File: config.mk
export PLATFORM = asap7
export DESIGN_NAME = mips_uart_tx_fifo
export DESIGN_NICKNAME = d
export VERILOG_FILES = /design/src/rtl/mips_uart_tx_fifo.sv
export SDC_FILE = /design/constraint.sdc
export NUM_CORES = 1
export LEC_CHECK = 0
export BUFFER_PORTS_ARGS = -buffer_cell BUFx4_ASAP7_75t_R
export CAP_MARGIN = 20
export CORE_MARGIN = 1.5
export CORE_UTILIZATION = 40
export CORNER = BC
export DETAILED_ROUTE_END_ITERATION = 16
export PLACE_DENSITY = 0.61
export SYNTH_ARGS = -nofsm -noshare
export SYNTH_HDL_FRONTEND = slang
export SYNTH_SLANG_ARGS = --single-unit
File: constraint.sdc
# times in ps, capacitances in fF
create_clock -name clk -period 760 [get_ports clk]
set_input_delay 152 -clock clk [delete_from_list [all_inputs] [get_ports clk]]
set_output_delay 152 -clock clk [all_outputs]
set_load 0.5 [all_outputs]
File: src/rtl/mips_uart_tx_fifo.sv
// Buffered UART transmitter: store data is queued in a circular FIFO and sent back-to-back.
// Start bit leaves one cycle after the push into an idle block; writes to a full FIFO are dropped and flagged.
module mips_uart_tx_fifo #(
  parameter int DATA_WIDTH = 32,
  parameter int UART_Nbit  = 8,
  parameter int FIFO_DEPTH = 8,
  parameter int baudrate   = 9600,
  parameter int clk_freq   = 50000000,
  parameter int PARITY_EN  = 0,
  parameter int PARITY_ODD = 0,
  parameter int STOP_BITS  = 1
) (
  input  logic                          clk,
  input  logic                          reset,
  input  logic                          wr_en,
  input  logic [DATA_WIDTH-1:0]         wr_data,
  input  logic                          clr_tx_flag,
  output logic                          SerialDataOut,
  output logic                          Tx_flag,
  output logic                          tx_busy,
  output logic                          fifo_full,
  output logic                          fifo_empty,
  output logic [$clog2(FIFO_DEPTH):0]   fifo_count,
  output logic                          tx_overflow
);

  localparam int BAUD_DIV = clk_freq / baudrate;
  localparam int CW       = $clog2(BAUD_DIV);
  localparam int PW       = $clog2(FIFO_DEPTH);
  localparam logic [CW-1:0] BAUD_LAST = CW'(BAUD_DIV - 1);
  localparam logic [PW:0]   FULL_CNT  = (PW + 1)'(FIFO_DEPTH);
  localparam logic [3:0]    NBIT_LAST = 4'(UART_Nbit - 1);
  localparam logic [3:0]    STOP_LAST = 4'(STOP_BITS - 1);

  typedef enum logic [2:0] {S_IDLE, S_START, S_DATA, S_PARITY, S_STOP} state_t;

  state_t               r_state;
  logic [UART_Nbit-1:0] r_mem [FIFO_DEPTH];
  logic [PW-1:0]        r_wr_ptr, r_rd_ptr;
  logic [PW:0]          r_count;
  logic [CW-1:0]        r_baud;
  logic [3:0]           r_bit_idx;
  logic [UART_Nbit-1:0] r_shift;
  logic                 r_parity, r_line, r_tx_flag, r_overflow;

  logic                 w_full, w_empty, w_push, w_pop, w_baud_end, w_frame_end;
  logic [UART_Nbit-1:0] w_head;

  assign w_full      = (r_count == FULL_CNT);
  assign w_empty     = (r_count == '0);
  assign w_push      = wr_en & ~w_full;
  assign w_baud_end  = (r_baud == BAUD_LAST);
  assign w_frame_end = (r_state == S_STOP) & w_baud_end & (r_bit_idx == STOP_LAST);
  // Pop either from idle or at the very end of a stop bit, so queued frames have no idle gap.
  assign w_pop       = ~w_empty & ((r_state == S_IDLE) | w_frame_end);
  assign w_head      = r_mem[r_rd_ptr];

  generate
    if (DATA_WIDTH > UART_Nbit) begin : g_hi
      logic w_unused_hi;
      assign w_unused_hi = ^wr_data[DATA_WIDTH-1:UART_Nbit];
    end
  endgenerate

  always_ff @(posedge clk) begin
    if (w_push) r_mem[r_wr_ptr] <= wr_data[UART_Nbit-1:0];
  end

  always_ff @(posedge clk) begin
    if (reset) begin
      r_state    <= S_IDLE;
      r_wr_ptr   <= '0;
      r_rd_ptr   <= '0;
      r_count    <= '0;
      r_baud     <= '0;
      r_bit_idx  <= '0;
      r_shift    <= '0;
      r_parity   <= 1'b0;
      r_line     <= 1'b1;
      r_tx_flag  <= 1'b0;
      r_overflow <= 1'b0;
    end else begin
      if (w_push) r_wr_ptr <= r_wr_ptr + 1'b1;
      if (w_pop)  r_rd_ptr <= r_rd_ptr + 1'b1;
      case ({w_push, w_pop})
        2'b10:   r_count <= r_count + 1'b1;
        2'b01:   r_count <= r_count - 1'b1;
        default: r_count <= r_count;
      endcase

      // A new overflow beats a simultaneous clear; for Tx_flag the clear wins.
      if (wr_en & w_full)   r_overflow <= 1'b1;
      else if (clr_tx_flag) r_overflow <= 1'b0;
      if (clr_tx_flag | w_push)      r_tx_flag <= 1'b0;
      else if (w_frame_end & w_empty) r_tx_flag <= 1'b1;

      if (r_state != S_IDLE) r_baud <= w_baud_end ? '0 : r_baud + 1'b1;

      case (r_state)
        S_IDLE: begin
          r_line <= 1'b1;
          if (w_pop) begin
            r_shift  <= w_head;
            r_parity <= (^w_head) ^ (PARITY_ODD != 0);
            r_baud   <= '0;
            r_line   <= 1'b0;
            r_state  <= S_START;
          end
        end
        S_START: if (w_baud_end) begin
          r_state   <= S_DATA;
          r_bit_idx <= '0;
          r_line    <= r_shift[0];
        end
        S_DATA: if (w_baud_end) begin
          if (r_bit_idx == NBIT_LAST) begin
            r_bit_idx <= '0;
            if (PARITY_EN != 0) begin
              r_state <= S_PARITY;
              r_line  <= r_parity;
            end else begin
              r_state <= S_STOP;
              r_line  <= 1'b1;
            end
          end else begin
            r_bit_idx <= r_bit_idx + 1'b1;
            r_shift   <= r_shift >> 1;
            r_line    <= r_shift[1];
          end
        end
        S_PARITY: if (w_baud_end) begin
          r_state   <= S_STOP;
          r_bit_idx <= '0;
          r_line    <= 1'b1;
        end
        S_STOP: if (w_baud_end) begin
          if (r_bit_idx == STOP_LAST) begin
            if (w_pop) begin
              r_shift  <= w_head;
              r_parity <= (^w_head) ^ (PARITY_ODD != 0);
              r_line   <= 1'b0;
              r_state  <= S_START;
            end else begin
              r_state <= S_IDLE;
            end
          end else begin
            r_bit_idx <= r_bit_idx + 1'b1;
          end
        end
        default: r_state <= S_IDLE;
      endcase
    end
  end

  assign SerialDataOut = r_line;
  assign Tx_flag       = r_tx_flag;
  assign tx_overflow   = r_overflow;
  assign fifo_count    = r_count;
  assign fifo_full     = w_full;
  assign fifo_empty    = w_empty;
  assign tx_busy       = (r_state != S_IDLE) | ~w_empty;

endmodule

File: asap7_excerpts/config.mk
# From asap7/config.mk (excerpt)
# A value set with ?= is a default, which the design's own settings replace.
export DONT_USE_CELLS          = *x1p*_ASAP7* *xp*_ASAP7*
export DONT_USE_CELLS          += SDF* ICG*
export PLACE_DENSITY ?= 0.60
export MIN_ROUTING_LAYER       ?= M2
export MIN_CLK_ROUTING_LAYER   ?= M4
export MAX_ROUTING_LAYER       ?= M7
File: asap7_excerpts/tech.lef
# From asap7/lef/asap7_tech_1x_201209.lef (excerpt)
LAYER M2
  TYPE ROUTING ;
  DIRECTION HORIZONTAL ;
  WIDTH 0.018 ;
  PITCH 0.045 0.036 ;
END M2
LAYER M3
  TYPE ROUTING ;
  DIRECTION VERTICAL ;
  PITCH 0.036 ;
  WIDTH 0.018 ;
END M3
LAYER M4
  TYPE ROUTING ;
  DIRECTION HORIZONTAL ;
  PITCH 0.048 ;
  WIDTH 0.024 ;
END M4
LAYER M5
  TYPE ROUTING ;
  DIRECTION VERTICAL ;
  PITCH 0.048 ;
  WIDTH 0.024 ;
END M5
LAYER M6
  TYPE ROUTING ;
  DIRECTION HORIZONTAL ;
  PITCH 0.064 ;
  WIDTH 0.032 ;
END M6
LAYER M7
  TYPE ROUTING ;
  DIRECTION VERTICAL ;
  PITCH 0.064 ;
  WIDTH 0.032 ;
  TYPE ROUTING ;
  DIRECTION VERTICAL ;
END M7
# From asap7/lef/asap7sc7p5t_28_R_1x_220121a.lef (excerpt)
SITE asap7sc7p5t
  CLASS CORE ;
  SIZE 0.054 BY 0.270 ;
END asap7sc7p5t
File: asap7_excerpts/setRC.tcl
# From asap7/setRC.tcl (excerpt)
# Resistance in kohm and capacitance in fF, per um of wire. Final timing uses extracted values instead.
set_layer_rc -layer M2 -resistance 4.62311E-02 -capacitance 1.84542E-01
set_layer_rc -layer M3 -resistance 3.63251E-02 -capacitance 1.53955E-01
set_layer_rc -layer M4 -resistance 2.03083E-02 -capacitance 1.89434E-01
set_layer_rc -layer M5 -resistance 1.93005E-02 -capacitance 1.71593E-01
set_layer_rc -layer M6 -resistance 1.18619E-02 -capacitance 1.76146E-01
set_layer_rc -layer M7 -resistance 1.25311E-02 -capacitance 1.47030E-01
set_wire_rc -signal -resistance 3.23151E-02 -capacitance 1.73323E-01
set_wire_rc -clock -resistance 5.13971E-02 -capacitance 1.44549E-01
File: asap7_excerpts/cells.lib
/* Excerpt of the cell library that the flow read, with its values unchanged. It holds, for a
   selection of cell families, the type with the most total area after synthesis. It also covers
   part of the worst setup path after layout. Delay tables are given for some arcs of that path, cut
   to the rows and columns near its slews and loads. Further tables are examples, with their first
   few index points only. All files have the units and conditions of the first. Other cells,
   attributes and tables are omitted. */
/* asap7/lib/NLDM/asap7sc7p5t_AO_RVT_FF_nldm_211120.lib.gz */
library (asap7sc7p5t_AO_RVT_FF_nldm_211120) {
  delay_model : table_lookup;
  capacitive_load_unit (1,ff);
  leakage_power_unit : "1pW";
  time_unit : "1ps";
  voltage_unit : "1V";
  nom_temperature : 0;
  nom_voltage : 0.77;
  operating_conditions (PVT_0P77V_0C) {
    process : 1;
    temperature : 0;
    voltage : 0.77;
  }
  cell (AO21x1_ASAP7_75t_R) {
    area : 0.08748;
    leakage_power () {
      value : 82.0151;
    }
    pin (Y) {
      direction : output;
      function : "(A1 * A2) + (B)";
    }
    pin (A1) {
      direction : input;
      capacitance : 0.620008;
      rise_capacitance : 0.620008;
      fall_capacitance : 0.611597;
    }
    pin (A2) {
      direction : input;
      capacitance : 0.634173;
      rise_capacitance : 0.634173;
      fall_capacitance : 0.634001;
    }
    pin (B) {
      direction : input;
      capacitance : 0.634463;
      rise_capacitance : 0.626818;
      fall_capacitance : 0.634463;
    }
  }
}
/* asap7/lib/NLDM/asap7sc7p5t_INVBUF_RVT_FF_nldm_220122.lib.gz */
library (asap7sc7p5t_INVBUF_RVT_FF_nldm_211120) {
  lu_table_template (delay_template_7x7_x1) {
    variable_1 : input_net_transition;
    variable_2 : total_output_net_capacitance;
  }
  cell (BUFx4_ASAP7_75t_R) {
    area : 0.10206;
    pin (Y) {
      direction : output;
      function : "A";
      timing () {
        related_pin : "A";
        timing_sense : positive_unate;
        timing_type : combinational;
        cell_rise (delay_template_7x7_x1) {
          index_1 ("20, 40, 80, 160");
          index_2 ("2.88, 5.76");
          values ( \
            "22.6094, 25.2545", \
            "27.7883, 30.476", \
            "34.7753, 37.6131", \
            "43.6238, 46.7362" \
          );
        }
      }
    }
    pin (A) {
      direction : input;
      capacitance : 0.581966;
      rise_capacitance : 0.581966;
      fall_capacitance : 0.581489;
    }
  }
  cell (INVx2_ASAP7_75t_R) {
    area : 0.05832;
    pin (Y) {
      direction : output;
      function : "!A";
      timing () {
        related_pin : "A";
        timing_sense : negative_unate;
        timing_type : combinational;
        cell_fall (delay_template_7x7_x1) {
          index_1 ("10, 20, 40, 80");
          index_2 ("5.76, 11.52");
          values ( \
            "11.1566, 17.8942", \
            "14.151, 21.0103", \
            "18.3764, 26.9845", \
            "23.5895, 35.3561" \
          );
        }
      }
    }
    pin (A) {
      direction : input;
      capacitance : 1.32045;
      rise_capacitance : 1.31949;
      fall_capacitance : 1.32045;
    }
  }
}
/* asap7/lib/NLDM/asap7sc7p5t_OA_RVT_FF_nldm_211120.lib.gz */
library (asap7sc7p5t_OA_RVT_FF_nldm_211120) {
  cell (OA211x2_ASAP7_75t_R) {
    area : 0.11664;
    leakage_power () {
      value : 109.87;
    }
    pin (Y) {
      direction : output;
      function : "(A1 * B * C) + (A2 * B * C)";
    }
    pin (A1) {
      direction : input;
      capacitance : 0.541166;
      rise_capacitance : 0.536639;
      fall_capacitance : 0.541166;
    }
    pin (A2) {
      direction : input;
      capacitance : 0.570419;
      rise_capacitance : 0.570067;
      fall_capacitance : 0.570419;
    }
    pin (B) {
      direction : input;
      capacitance : 0.437017;
      rise_capacitance : 0.437017;
      fall_capacitance : 0.430291;
    }
    pin (C) {
      direction : input;
      capacitance : 0.447261;
      rise_capacitance : 0.447261;
      fall_capacitance : 0.439142;
    }
  }
}
/* asap7/lib/NLDM/asap7sc7p5t_SIMPLE_RVT_FF_nldm_211120.lib.gz */
library (asap7sc7p5t_SIMPLE_RVT_FF_nldm_250407) {
  lu_table_template (delay_template_7x7) {
    variable_1 : input_net_transition;
    variable_2 : total_output_net_capacitance;
  }
  power_lut_template (power_template_7x7) {
    variable_1 : input_transition_time;
    variable_2 : total_output_net_capacitance;
  }
  cell (AND3x1_ASAP7_75t_R) {
    area : 0.08748;
    pin (Y) {
      direction : output;
      function : "(A * B * C)";
      timing () {
        related_pin : "C";
        timing_sense : positive_unate;
        timing_type : combinational;
        cell_fall (delay_template_7x7) {
          index_1 ("10, 20, 40");
          index_2 ("2.88, 5.76, 11.52");
          values ( \
            "18.5917, 25.3606, 38.7264", \
            "21.5274, 28.2997, 41.6746", \
            "25.6933, 32.5355, 45.9396" \
          );
        }
      }
    }
    pin (A) {
      direction : input;
      capacitance : 0.653322;
      rise_capacitance : 0.652422;
      fall_capacitance : 0.653322;
    }
    pin (B) {
      direction : input;
      capacitance : 0.612447;
      rise_capacitance : 0.612447;
      fall_capacitance : 0.601276;
    }
    pin (C) {
      direction : input;
      capacitance : 0.645417;
      rise_capacitance : 0.645417;
      fall_capacitance : 0.633478;
    }
  }
  cell (NAND2x1_ASAP7_75t_R) {
    area : 0.08748;
    cell_leakage_power : 73.0228;
    leakage_power () {
      value : 73.0228;
    }
    pin (Y) {
      direction : output;
      function : "(!A) + (!B)";
      timing () {
        related_pin : "A";
        timing_sense : negative_unate;
        timing_type : combinational;
        cell_rise (delay_template_7x7) {
          index_1 ("10, 20, 40");
          index_2 ("2.88, 5.76, 11.52");
          values ( \
            "15.3268, 23.0008, 38.2052", \
            "18.764, 26.4519, 41.6977", \
            "24.8797, 33.49, 48.736" \
          );
        }
      }
      timing () {
        related_pin : "B";
        timing_sense : negative_unate;
        timing_type : combinational;
        cell_rise (delay_template_7x7) {
          index_1 ("20, 40");
          index_2 ("1.44, 2.88, 5.76, 11.52");
          values ( \
            "12.84, 17.2648, 25.0184, 40.2995", \
            "16.99, 22.7989, 31.8865, 47.2529" \
          );
        }
      }
      internal_power () {
        related_pin : "B";
        rise_power (power_template_7x7) {
          index_1 ("5, 10, 20");
          index_2 ("0.72, 1.44, 2.88");
          values ( \
            "0.258992, 0.283162, 0.305277", \
            "0.236216, 0.257186, 0.281577", \
            "0.228164, 0.240709, 0.257539" \
          );
        }
      }
    }
    pin (A) {
      direction : input;
      capacitance : 1.07898;
      rise_capacitance : 1.07898;
      fall_capacitance : 1.04531;
    }
    pin (B) {
      direction : input;
      capacitance : 1.08055;
      rise_capacitance : 1.07894;
      fall_capacitance : 1.08055;
    }
  }
}
/* asap7/lib/NLDM/asap7sc7p5t_SEQ_RVT_FF_nldm_220123.lib */
library (asap7sc7p5t_SEQ_RVT_FF_nldm_220123) {
  lu_table_template (delay_template_7x7) {
    variable_1 : input_net_transition;
    variable_2 : total_output_net_capacitance;
  }
  power_lut_template (passive_power_template_7x1) {
    variable_1 : input_transition_time;
  }
  cell (DFFHQNx1_ASAP7_75t_R) {
    area : 0.2916;
    leakage_power () {
      value : 150.698;
    }
    pin (QN) {
      direction : output;
      function : "IQN";
      timing () {
        related_pin : "CLK";
        timing_sense : non_unate;
        timing_type : rising_edge;
        cell_fall (delay_template_7x7) {
          index_1 ("20, 40, 80");
          index_2 ("1.44, 2.88, 5.76");
          values ( \
            "40.0331, 45.8049, 54.6668", \
            "43.9543, 49.7248, 58.5865", \
            "49.1282, 54.8955, 63.7651" \
          );
        }
      }
    }
    pin (CLK) {
      direction : input;
      capacitance : 0.52201;
      rise_capacitance : 0.517449;
      fall_capacitance : 0.52201;
      internal_power () {
        when : "(!D * !QN)";
        fall_power (passive_power_template_7x1) {
          index_1 ("5, 10, 20");
          values ( \
            "0.729938, 0.724046, 0.718802" \
          );
        }
      }
    }
    pin (D) {
      direction : input;
      capacitance : 0.62135;
      rise_capacitance : 0.62135;
      fall_capacitance : 0.619256;
    }
    ff (IQN,IQNN) {
      clocked_on : "CLK";
      next_state : "!D";
    }
  }
}
Cells and area after synthesis, for the excerpt's cell types
instances and area
  cell type         number  total area (µm²)
  DFFHQNx1          108     31.493
  NAND2x1           74      6.474
  AO21x1            70      6.124
  OA211x2           51      5.949
  AND3x1            25      2.187
  INVx2             1       0.058
  other types (25)  308     25.588
  total             637     77.872

Worst setup path after layout, arc by arc
Loads are pin plus wire capacitance. Wire resistance can move a delay away from a plain table lookup.

launch
  path kind = register to output
  clock arrival at the launching flip-flop = 51.6 ps

arc by arc
  cell type  pins       edge in and out  wire delay to the input (ps)  input slew (ps)  load (fF)  cell delay (ps)  output arrival (ps)
  DFFHQNx1   CLK -> QN  rise -> fall     0.0                           25.3             5.53       54.8             106.4
  AND3x1     C -> Y     fall -> fall     0.3                           38.5             5.20       30.7             137.5
  NAND2x1    B -> Y     fall -> rise     0.4                           29.4             5.12       26.0             163.9
  INVx2      A -> Y     rise -> fall     0.8                           39.9             6.54       19.1             183.8
  NAND2x1    A -> Y     fall -> rise     1.2                           26.1             6.10       29.3             214.2
  BUFx4      A -> Y     rise -> rise     0.3                           50.6             0.70       27.6             242.0

end of the path
  arrival = 242.1 ps
  data required time = 608.0 ps
  path slack = 365.9 ps

==> PnR_summary.wiki <==
{| class="wikitable"
! Metric !! Value
|-
| Data arrival time of the worst path || 242 ps
|-
| Number of clock sinks || 108
|-
| Core Util, Final || 43.0%
|-
| Final-layout setup total negative slack || 0 ps
|-
| Via count || 5,200
|-
| Cell repeated most along the worst path || NAND2x1
|-
| Largest stage delay, worst path || 55 ps
|-
| Maximum clock frequency || 2540 MHz
|-
| Final routed wirelength across all metal layers || 1420 um
|-
| First drt pass iteration count || 4
|-
| Clock latency at the later pin of the worst-skew pair || 52 ps
|-
| Hold WC Path Type || reg2reg
|-
| Critical path peak fanout || 7
|-
| Cts bufs inserted || 9
|-
| Starting DRC count in detailed routing || 123
|-
| Power per Cell Area || 11,200 nW/um^2
|-
| Remaining design rule violation count || 0
|-
| Core Box Area || 192 sq um
|-
| Transition time of the tightest slew-check pin || 154 ps
|-
| Run status || finished clean
|-
| Worst clock skew on the final layout || 4.77 ps
|-
| Path type of the worst setup path || reg2out
|-
| Routability-driven placement congestion ratio || 0.546
|-
| Synth Net Count || 674
|-
| Rows || 51
|-
| Vert. Die Dim || 17.0 um
|-
| CTS resizes || 0
|-
| Number of diodes added for antenna fixing || 0
|-
| CP Data Required Time || 608 ps
|-
| Gr usage total || 6.05%
|-
| Library cells used by synthesis || 31
|-
| Synthesis-stage register bit count || 108
|-
| Ratio of cells with drive above 1 in the final layout || 22.7%
|-
| Worst Setup End Kind || output pin
|-
| Vias in the first global route || 4,728
|-
| Root Buffer Master || BUFx4
|-
| Dpl cells || 717
|-
| Mean cell area of the mapped netlist || 0.122 sq um
|-
| H-tree depth reported by CTS || 3
|-
| Final nets || 663
|-
| Category of the worst setup path launch point || flop
|-
| CTS hold repair buffers || 0
|-
| Routed via count divided by cell count || 7.10
|-
| Final setup violation count || 0
|-
| Overflow after GRT || 0
|-
| Post-synthesis instance area || 77.9 sq um
|-
| TritonCTS clock tree || done
|-
| Largest net degree at the start of global routing || 54
|-
| Synthesis Warnings || 1
|-
| Initial cell density of the core || 40.6%
|-
| PnR Total Power || 925 uW
|-
| RSZ-0062 raised after global routing || false
|-
| Part of the Yosys area used for sequential elements || 40.4%
|-
| M3 Usage GRT || 12.6%
|-
| Ratio of final minimum period to clock period || 51.9%
|-
| Growth of design area from synthesis to finish || 5.99%
|-
| Final Hold Vio Count || 0
|-
| Max-slew headroom || 51.8%
|-
| Maximum buffer depth of the clock tree || 2
|-
| Number of buffer cells added on primary ports || 21
|-
| Remaining number of nets flagged by the antenna check after routing || 0
|-
| Placement-stage worst setup slack || 406 ps
|-
| Final Worst Setup Slack || 366 ps
|-
| M2 layer usage reported by global route || 13.7%
|-
| Post-route insts no fill || 732
|-
| DP HPWL || 944 um
|-
| Total Die Area || 287 sq um
|-
| I/O pin count || 46
|-
| Peak supply drop || 2.34 mV
|-
| M4 usage || 2.06%
|-
| Max Cap Violations || 0
|-
| Routing layer with the top usage in global route || M2
|-
| Period minus WS final || 394 ps
|-
| Global-route wire length before repair || 2250 um
|-
| Die span in x || 17.0 um
|-
| Post-synthesis cell count || 637
|-
| Cell Chain, Critical Path || AND3x1, NAND2x1, INVx2, NAND2x1, BUFx4
|-
| Leakage component of the power || 0.0507 uW
|-
| Reg clk slew, reported paths || 25 ps
|-
| Mean routed wirelength per cell || 1.94 um
|-
| Slowest library cell on the worst path || DFFHQNx1
|-
| Pins Over Slew Limit || 0
|-
| Post-CTS setup buffer count || 0
|}
layout make-up:
cell class / count / area (sq um)
clock buffers: 13 / 2.46
repair buffers: 22 / 2.23
clock inverters: 2 / 0.467
well taps: 102 / 2.97
fillers: 960 / 109
flip-flops and latches: 108 / 31.5
multi-input cells: 409 / 39.6
inverters: 76 / 3.34
power by group:
group | internal [uW] | total [uW] | switching [uW] | leakage [uW]
Clock | 92.7 | 170 | 77.4 | 0.00251
Sequential | 328 | 384 | 56.2 | 0.0164
Combinational | 203 | 371 | 168 | 0.0318
Total | 624 | 925 | 302 | 0.0507
metal layers:
layer / up-vias / wire length (um)
M1: 2119 / -
M2: 2877 / 592
M3: 188 / 716
M4: 16 / 94
M5: 0 / 16
M6: 0 / 0
M7: - / 0
state kept, by name (all words and copies together) (netlist names), named ones only:
register and flops:
SerialDataOut 1, Tx_flag 1, fifo_count 4, r_baud 13, r_bit_idx 4, r_mem 64, r_rd_ptr 3, r_shift 8
r_state 3, r_wr_ptr 3, tx_overflow 1
critical path: cells and delay by family (launching register included):
family | cells | cell delay (ps)
and+or+nand+nor | 3 | 86
DFF | 1 | 55
buffers and inverters | 2 | 47
synthesized netlist by cell type:
cell      count  area, sq um
OR5x1         4        0.467
AOI22x1       1        0.146
BUFx2        40         2.92
INVx1        75         3.28
OR3x2         1        0.102
OAI21x1       8        0.933
NOR2x1       51         4.46
AOI211x1      1        0.175
AO22x1        1        0.131
AOI21x1      11         1.28
OR3x1        30         2.62
INVx2         1       0.0583
AND3x1       25         2.19
FAx1          1        0.204
XOR2x2        1        0.160
AND2x2       19         1.66
NOR3x1        1        0.160
DFFHQNx1    108         31.5
OR2x2         4        0.350
AND4x1        7        0.714
OA21x2       25         2.55
OA211x2      51         5.95
NAND2x1      74         6.47
AO221x1       1        0.146
AND5x1        3        0.350
XNOR2x2       4        0.642
OR4x1        12         1.22
BUFx4f        1        0.117
AO32x1        3        0.350
BUFx6f        3        0.437
AO21x1       70         6.12
cells by family (layout without fill, tap and decap cells):
| logic type | count (synthesis) | count (layout) | share of synthesized area, % |
|---|---|---|---|
| AOI/OAI and AO/OA | 172 | 172 | 22.8 |
| xor gates and xnor gates | 5 | 5 | 1.03 |
| adders and majority gates | 1 | 1 | 0.262 |
| buffers and inverters | 120 | 113 | 8.74 |
| DFF | 108 | 108 | 40.4 |
| and+or+nand+nor | 231 | 231 | 26.7 |
final timing paths:
check                              startpoint          end  slack, ps  cells past startpoint
worst max-delay path            fifo_count[2]      tx_busy        366                      5
worst min-delay path              r_mem[7][7]  r_mem[7][7]         46                      2
worst max register to register      r_baud[0]   r_shift[0]        485                      6
worst min register to register    r_mem[7][7]  r_mem[7][7]         46                      2
cells in the final DEF (no fill, tap or decap), drive strengths merged:
cell / instances
DFFHQN: 108
INV: 77
NAND2: 74
AO21: 70
OA211: 51
NOR2: 51
BUF: 35
OR3: 31
AND3: 25
OA21: 25
AND2: 19
OR4: 12
AOI21: 11
OAI21: 8
AND4: 7
OR2: 4
OR5: 4
XNOR2: 4
AND5: 3
AO32: 3
NOR3: 1
AOI22: 1
AO22: 1
AO221: 1
AOI211: 1
XOR2: 1
FA: 1
CKINVDC: 1
metrics by stage:
stage | hold slack, ps | instance area, sq um
floorplan | 44.1 | 77.9
finish | 45.9 | 82.5
global placement | 44.9 | 79.6
global route | 47.2 | 82.5
detailed placement | 44.9 | 79.6
CTS | 45.8 | 82.5
Note: power is estimated with default switching activity, not from simulation.
